===== config.mk =====
export PLATFORM = ihp-sg13g2
export DESIGN_NAME = pwm_multi
export DESIGN_NICKNAME = d
export VERILOG_FILES = /design/src/rtl/pwm_multi.sv
export SDC_FILE = /design/constraint.sdc
export NUM_CORES = 1
export LEC_CHECK = 0
export CAP_MARGIN = 40
export CORE_MARGIN = 22
export CORE_UTILIZATION = 57
export CTS_CLUSTER_DIAMETER = 150
export DETAILED_ROUTE_END_ITERATION = 10
export DONT_BUFFER_PORTS = 1
export GPL_ROUTABILITY_DRIVEN = 0
export GPL_TIMING_DRIVEN = 0
export PLACE_DENSITY = 0.85
export RECOVER_POWER = 100
export SLEW_MARGIN = 20
export SYNTH_ARGS = -nofsm -noshare
export SYNTH_HDL_FRONTEND = slang
export SYNTH_SLANG_ARGS = --single-unit

===== constraint.sdc =====
create_clock -name clk -period 1.5 [get_ports clk]
set_input_delay 0.15 -clock clk [delete_from_list [all_inputs] [get_ports clk]]
set_output_delay 0.15 -clock clk [all_outputs]
set_load 0.02 [all_outputs]

===== src/rtl/pwm_multi.sv =====
// ---------------------------------------------------------------------------
// pwm_multi
//
// Multi-channel PWM generator for the motor driver pins. All channels share
// one prescaler and one step counter. Each channel has a pending duty register
// and an active duty register. Period and mode are double-buffered the same
// way. Pending values move to the active registers only at a period boundary,
// or on every clock while disabled, so a running waveform never glitches.
//
// Ports:
//   clk           system clock
//   clr_n         synchronous active-low reset
//   en            run enable; low holds the counter at zero and forces outputs low
//   prescale      clocks per step minus one (live value, not buffered)
//   period        steps per period P (buffered)
//   mode          0 edge-aligned, 1 center-aligned (buffered with period)
//   cfg_wr        load period/mode into the pending registers
//   duty          packed per-channel duty, channel i at [i*DUTY_BITS +: DUTY_BITS]
//   duty_wr       per-channel load of the pending duty
//   out           registered PWM outputs
//   period_start  one-clock pulse on the first clock of each period
//   duty_pending  per-channel flag: a written duty has not been applied yet
// ---------------------------------------------------------------------------
module pwm_multi #(
   parameter int CHANNELS      = 4,
   parameter int DUTY_BITS     = 8,
   parameter int PRESCALE_BITS = 17
) (
   input  logic                            clk,
   input  logic                            clr_n,
   input  logic                            en,
   input  logic [PRESCALE_BITS-1:0]        prescale,
   input  logic [DUTY_BITS-1:0]            period,
   input  logic                            mode,
   input  logic                            cfg_wr,
   input  logic [CHANNELS*DUTY_BITS-1:0]   duty,
   input  logic [CHANNELS-1:0]             duty_wr,
   output logic [CHANNELS-1:0]             out,
   output logic                            period_start,
   output logic [CHANNELS-1:0]             duty_pending
);

   typedef enum logic {
      DIR_UP   = 1'b0,
      DIR_DOWN = 1'b1
   } dir_t;

   logic [PRESCALE_BITS-1:0] pre;
   logic [PRESCALE_BITS-1:0] pre_n;
   logic [DUTY_BITS-1:0]     cnt;
   logic [DUTY_BITS-1:0]     cnt_n;
   dir_t                     dir;
   dir_t                     dir_n;
   logic                     en_q;

   logic [DUTY_BITS-1:0]     p_pend;
   logic [DUTY_BITS-1:0]     p_act;
   logic                     m_pend;
   logic                     m_act;
   logic [DUTY_BITS-1:0]     dpend [CHANNELS];
   logic [DUTY_BITS-1:0]     dact  [CHANNELS];

   logic                     tick;
   logic                     boundary;
   logic                     load_act;
   logic [DUTY_BITS-1:0]     p_last;
   logic [CHANNELS-1:0]      out_n;
   logic                     ps_n;

   assign p_last = p_act - 1'b1;

   // State register: prescaler, step counter, direction, the double-buffered
   // configuration and the registered outputs. While disabled (or at a period
   // boundary) the active registers take the pending values. A write in the
   // same clock still lands in pending and keeps its pending flag set, so it
   // applies at the following boundary.
   always_ff @(posedge clk) begin
      if (!clr_n) begin
         pre          <= '0;
         cnt          <= '0;
         dir          <= DIR_UP;
         en_q         <= 1'b0;
         p_pend       <= '0;
         p_act        <= '0;
         m_pend       <= 1'b0;
         m_act        <= 1'b0;
         out          <= '0;
         period_start <= 1'b0;
         duty_pending <= '0;
         for (int i = 0; i < CHANNELS; i++) begin
            dpend[i] <= '0;
            dact[i]  <= '0;
         end
      end else begin
         pre          <= pre_n;
         cnt          <= cnt_n;
         dir          <= dir_n;
         en_q         <= en;
         out          <= out_n;
         period_start <= ps_n;
         if (cfg_wr) begin
            p_pend <= period;
            m_pend <= mode;
         end
         if (load_act) begin
            p_act <= p_pend;
            m_act <= m_pend;
         end
         for (int i = 0; i < CHANNELS; i++) begin
            if (load_act) begin
               dact[i] <= dpend[i];
            end
            if (duty_wr[i]) begin
               dpend[i]        <= duty[i*DUTY_BITS +: DUTY_BITS];
               duty_pending[i] <= 1'b1;
            end else if (load_act) begin
               duty_pending[i] <= 1'b0;
            end
         end
      end
   end

   // Next-state logic for the prescaler and the step counter. Edge mode counts
   // 0..P-1 and wraps. Center mode counts up to P-1, holds one extra step while
   // turning down, counts back to 0 and holds one extra step while turning up;
   // that second turnaround is the period boundary. With P=0 the counter stays
   // at zero but every tick is a boundary so a new period can still load.
   always_comb begin
      tick     = (pre >= prescale);
      pre_n    = pre;
      cnt_n    = cnt;
      dir_n    = dir;
      boundary = 1'b0;
      if (!en) begin
         pre_n = '0;
         cnt_n = '0;
         dir_n = DIR_UP;
      end else begin
         pre_n = tick ? '0 : pre + 1'b1;
         if (tick) begin
            if (p_act == '0) begin
               boundary = 1'b1;
               cnt_n    = '0;
               dir_n    = DIR_UP;
            end else if (!m_act) begin
               if (cnt == p_last) begin
                  boundary = 1'b1;
                  cnt_n    = '0;
               end else begin
                  cnt_n = cnt + 1'b1;
               end
            end else if (dir == DIR_UP) begin
               if (cnt == p_last) begin
                  dir_n = DIR_DOWN;
               end else begin
                  cnt_n = cnt + 1'b1;
               end
            end else begin
               if (cnt == '0) begin
                  dir_n    = DIR_UP;
                  boundary = 1'b1;
               end else begin
                  cnt_n = cnt - 1'b1;
               end
            end
         end
      end
      load_act = !en || boundary;
   end

   // Output logic. Outputs compare the current count against the active duty,
   // so duty 0 is constantly low and duty >= P is constantly high. The period
   // pulse fires at a boundary and on the first clock after enable rises.
   always_comb begin
      out_n = '0;
      for (int i = 0; i < CHANNELS; i++) begin
         out_n[i] = en && (p_act != '0) && (cnt < dact[i]);
      end
      ps_n = en && (!en_q || boundary);
   end

endmodule


Word-level counts from Yosys, hierarchy flattened
Memories as Yosys holds them, arrays and structs flattened.
Cells that the tools add are included.
{ "classes": {"n_lt_le_gt_ge": 5, "n_bitwise": 10, "eq_ne": 3, "add_sub_neg": 4, "n_reduce_logical": 22, "mux": 46} }
{ "ops": {"columns": ["operator", "n"], "rows": [
  ["$mux W8", 14],
  ["$lt A8 B8 Y1", 4],
  ["$mux W1", 32],
  ["$add A17 B1 Y17 const B", 1],
  ["$ge A17 B17 Y1", 1],
  ["$logic_not A8 Y1", 2],
  ["$sub A8 B1 Y8 const B", 2],
  ["$reduce_bool A2 Y1", 5],
  ["$add A8 B1 Y8 const B", 1],
  ["$eq A8 B8 Y1", 1],
  ["$ne A4 B4 Y1 const B", 2],
  ["$or A1 B1 Y1", 8],
  ["$reduce_bool A8 Y1", 1],
  ["$logic_and A1 B1 Y1", 6],
  ["$reduce_and A2 Y1", 2],
  ["$reduce_and A3 Y1", 1],
  ["$reduce_or A3 Y1", 1],
  ["$logic_not A1 Y1", 2],
  ["$logic_or A1 B1 Y1", 2],
  ["$not A1 Y1", 2]
]} }
{ "totals": {"word_cells": 106, "ramBits": 64, "register_bits": 54, "in_bits": 66, "memories": 2} }
{ "mem_list": {"columns": ["memory", "depth", "word_bits", "rd", "rd_ports_with_merged_regs", "wr", "line", "text"], "rows": [
  ["dact", 4, 8, 4, 0, 4, "61", "logic [DUTY_BITS-1:0] dact [CHANNELS];"],
  ["dpend", 4, 8, 4, 0, 4, "60", "logic [DUTY_BITS-1:0] dpend [CHANNELS];"]
]} }

Longest topological paths before layout
{ "logic_depth": {"depth_word": 12, "mapped_depth": 12} }

Worst setup path before layout
No wires, ideal clock.
{ "synth_path": {"path_type": "reg2reg", "startpoint": "reg p_act[0]", "endpoint": "mem dact[0][1]", "slack_ps": -66, "synth_period_minus_slack_ps": 1566, "stages_incl_launch_ff": 11, "required_ps": 1374, "t_arrival_ps": 1439, "path_cell_list": "dfrbpq_1 -> buf_16 -> or4_1 -> nor4_1 -> a221oi_1 -> a221oi_1 -> a221oi_1 -> o21ai_1 -> nand2_2 -> buf_8 -> o21ai_1"} }
{ "synth_lines": {"columns": ["item", "line", "text"], "rows": [
  ["from (decl)", "57", "logic [DUTY_BITS-1:0] p_act;"],
  ["from (signal assigned)", "106", "p_act <= p_pend;"],
  ["to (decl)", "61", null]
]} }

Worst setup path in the final report
{ "layout_path": {"startpoint": "reg p_act[5]", "endpoint": "reg cnt[3]"} }
{ "layout_via": {"elab_chain_len": 5, "word_cells_on_any_way": 9, "classes_between": "1 x add/sub; 3 x eq/ne; 3 x mux; 2 x reduce/logical"} }
{ "layout_rtl": {"columns": ["item", "line", "text"], "rows": [
  ["$sub A8 B1 Y8", "70", "assign p_last = p_act - 1'b1;"],
  ["$eq A8 B8 Y1", "146, 153", null],
  ["$mux W8", "146", "if (cnt == p_last) begin"],
  ["$mux W8", "145", "end else if (!m_act) begin"],
  ["$mux W8", "141", "if (p_act == '0) begin"],
  ["to (signal assigned)", "96", "cnt <= cnt_n;"],
  ["to (decl)", "50", "logic [DUTY_BITS-1:0] cnt;"]
]} }
Parallel ways exist; a longest one is shown, timed or not.
A chain may end at the register's enable or synchronous reset.

==> run summary <==
Initial DRC count: 839
Simple-gate share of the synthesized area: 24.3%
Port buffer count: 0
CP max FO: 8
Initial antenna violation count: 0
Final Max Tran Viols: 0
Reg-to-Reg Start: p_act[5]
Clk pin slew, worst setup/hold paths: 30 ps
Pwr/cell area: 600 nW/um2
TritonCTS Sinks: 118
Via/cell ratio: 6.67
Endpoints failing setup: 59
Synth area leaders: dfrbpq_1 (50%), o21ai_1 (9.5%), nand2_1 (6.4%)
Clock skew: 11.8 ps
Seq. cell area: 5800 um2
Area leader, netlist: dfrbpq_1
Worst Setup SP: p_act[5]
Rel. slew slack: 80.3%
Fillers: 569
Worst skew pair latency: 370 ps
Period utilization: 144%
Largest net degree at the start of global routing: 17
Final nets: 1129
Clock Tree Buf Depth: 3
CTS root buf: buf_8
Worst setup margin: -667 ps
Number of max-cap violations: 0
Vias post-DR: 7148
Max-fanout violation count: 1
Row cnt: 37
Drt drc: 0
RSZ-0062 raised after global routing: yes
# Taps: 0
Most instantiated library cell after synthesis: o21ai_1
Die width: 186 um
Largest family of logic cells by synthesized area: simple AND/OR/NAND/NOR gates
Fin crit period: 2170 ps
CP Data Arrival Time: 2390 ps
Top-area cell type share of the netlist area: 50.2%
H-Tree Depth: 5
Power, Total: 9850 uW
CTS tree: built
First drt pass iteration count: 5
Reg-to-Reg End: cnt[3]
Synth warnings: 1
Post-synthesis compound-gate area fraction: 14.4%
Grt ovf: 0
#FFs+latches synth: 118
Die height: 186 um
Initial Utilization: 58.1%
Hold Path Class: input port to register
CP Data Required Time: 1720 ps
Startpoint class of the critical path: register
Final hold vios: 0
Failing checks: fanout limit, setup timing
TritonCTS Buffers: 49
Worst reg2reg path depth: 13
Post-synthesis xor/xnor area fraction: 2.77%
Die area: 34600 um2
Number of distinct library cells after synthesis: 33
VDD IR max: 17.3 mV
Final setup TNS: -30140 ps
DRT antenna net count: 0
Status: finished, violations left
Multiplexer share of the synthesized area: 0%
Top FF cell, synth: dfrbpq_1
Mean Syn Cell Area: 15.5 um2
Top cells by count, synth: o21ai_1 (121), dfrbpq_1 (118), nand2_1 (102)
Worst-margin pin slew: 493 ps
Core Footprint: 19800 um2
Avg WL per Cell: 33.4 um
Total Wirelength: 35.8 mm
Vias in the first global route: 6427
Area of the multi-input gates: 4930 um2
Fraction of layout cells with a size suffix above 1: 15.5%
Cells after synthesis: 742
Post-DP HPWL: 16.7 mm
Sequential fraction of the synthesis area: 50.2%
First-pass GRT wire length: 47.7 mm
Area grow syn2layout: 42.7%
Worst Setup EP: cnt[3]
Mapped cell area: 11500 um2
Setup Crit Path Kind: register to register
Crit end category: register
GRT Overall Usage: 12.5%
Flop-to-flop setup slack: -670 ps
Diodes inserted: 0
# IOs: 75
Fmax: 461 MHz
LEAKAGE: 0.395 uW
[layer usage]
metal   GRT usage [%]  up-vias  routed length [um]
Metal1              -     3096                   -
Metal2           33.6     3287               16800
Metal3           16.3      736               12800
Metal4           2.78       29                6080
Metal5              0        -                 139
[power breakdown]
part / internal, uW / switching, uW
clock network: 3180 / 1390
registers: 4410 / 59.3
logic: 400 / 420
[metrics by stage]
stage | cell area, um2 | utilization, % | hold slack [ps] | setup WS (ps) | cells
floorplan | 12400 | - | 236 | -23.4 | 859
global placement | 12400 | 62.6 | 247 | -301 | 859
detailed placement | 12600 | 63.8 | 251 | -947 | 893
CTS | 15800 | 79.9 | 33.1 | -269 | 1032
global route | 16400 | 83.0 | 33.9 | -709 | 1071
finish | 16400 | 83.0 | 51.8 | -667 | 1071
[worst min path at each step]
stage | startpoint | endpoint | depth (start not counted)
after floorplan | en_q | period_start | 1
final | clr_n | duty_pending[2] | 3
after global placement | en_q | period_start | 1
after detailed placement | en_q | period_start | 1
after global routing | clr_n | duty_pending[2] | 3
after CTS | clr_n | duty_pending[2] | 3
[critical path: stages, from the launching register on]
cell and delay, ps:
dfrbpq_2 220, xnor2_1 210, buf_1 130, nor4_2 150, a221oi_1 120, buf_1 130
buf_1 90, nand3b_1 190, nor4_2 180, or3_1 160, buf_2 130, buf_16 80
o21ai_1 80, a21oi_1 140
[registers in the layout, summed over array words and instances, names as in the netlist]
name	flops
dact	32
dpend	32
pre	17
cnt	8
p_act	8
p_pend	8
duty_pending	4
out	4
dir	1
en_q	1
m_act	1
m_pend	1
period_start	1
[logic make-up (layout without fill, tap and decap cells)]
logic type	Yosys count	in the layout
and+or+nand+nor	318	318
xor gates and xnor gates	22	22
DFF	118	118
AOI/OAI and AO/OA	171	171
buffers and inverters	112	324
other	1	118
[area by class of cell]
cell class	instances	share of cell area [%]
flip-flops and latches	118	35.3
multi-input cells	511	30.0
repair buffers	163	13.9
clock buffers	49	9.15
tie cells	118	5.21
plain buffers	40	3.89
inverters	62	2.18
clock inverters	10	0.331
[placed cells by master (no fill, tap or decap), types with 3 or more instances in the layout]
cell type / count
buf_2: 14
nor3_1: 6
and3_1: 3
tiehi: 118
nor2_2: 16
nor4_2: 6
nand3b_1: 8
nand3_1: 19
xnor2_1: 13
xor2_1: 9
nor4_1: 4
dlygate4sd3_1: 44
buf_4: 10
a21o_1: 8
nand4_1: 10
and4_1: 4
dfrbpq_1: 106
and2_1: 54
or4_1: 4
a21oi_2: 4
inv_1: 69
dfrbpq_2: 12
a21oi_1: 13
a22oi_1: 17
nor2b_1: 17
nand2_1: 93
o21ai_1: 121
nand2_2: 10
nor2_1: 20
buf_16: 32
or3_1: 3
buf_8: 54
nand2b_1: 36
a221oi_1: 7
buf_1: 98
[what timing repair did]
action / CTS / global route
pin swaps: 26 / 48
setup buffers: 44 / 49
hold buffers: 44 / 0
resized for setup: 88 / 67
endpoints found under the setup margin: 70 / 76
endpoints found under the hold margin: 44 / 0
Power figures use the tool's default switching activity.
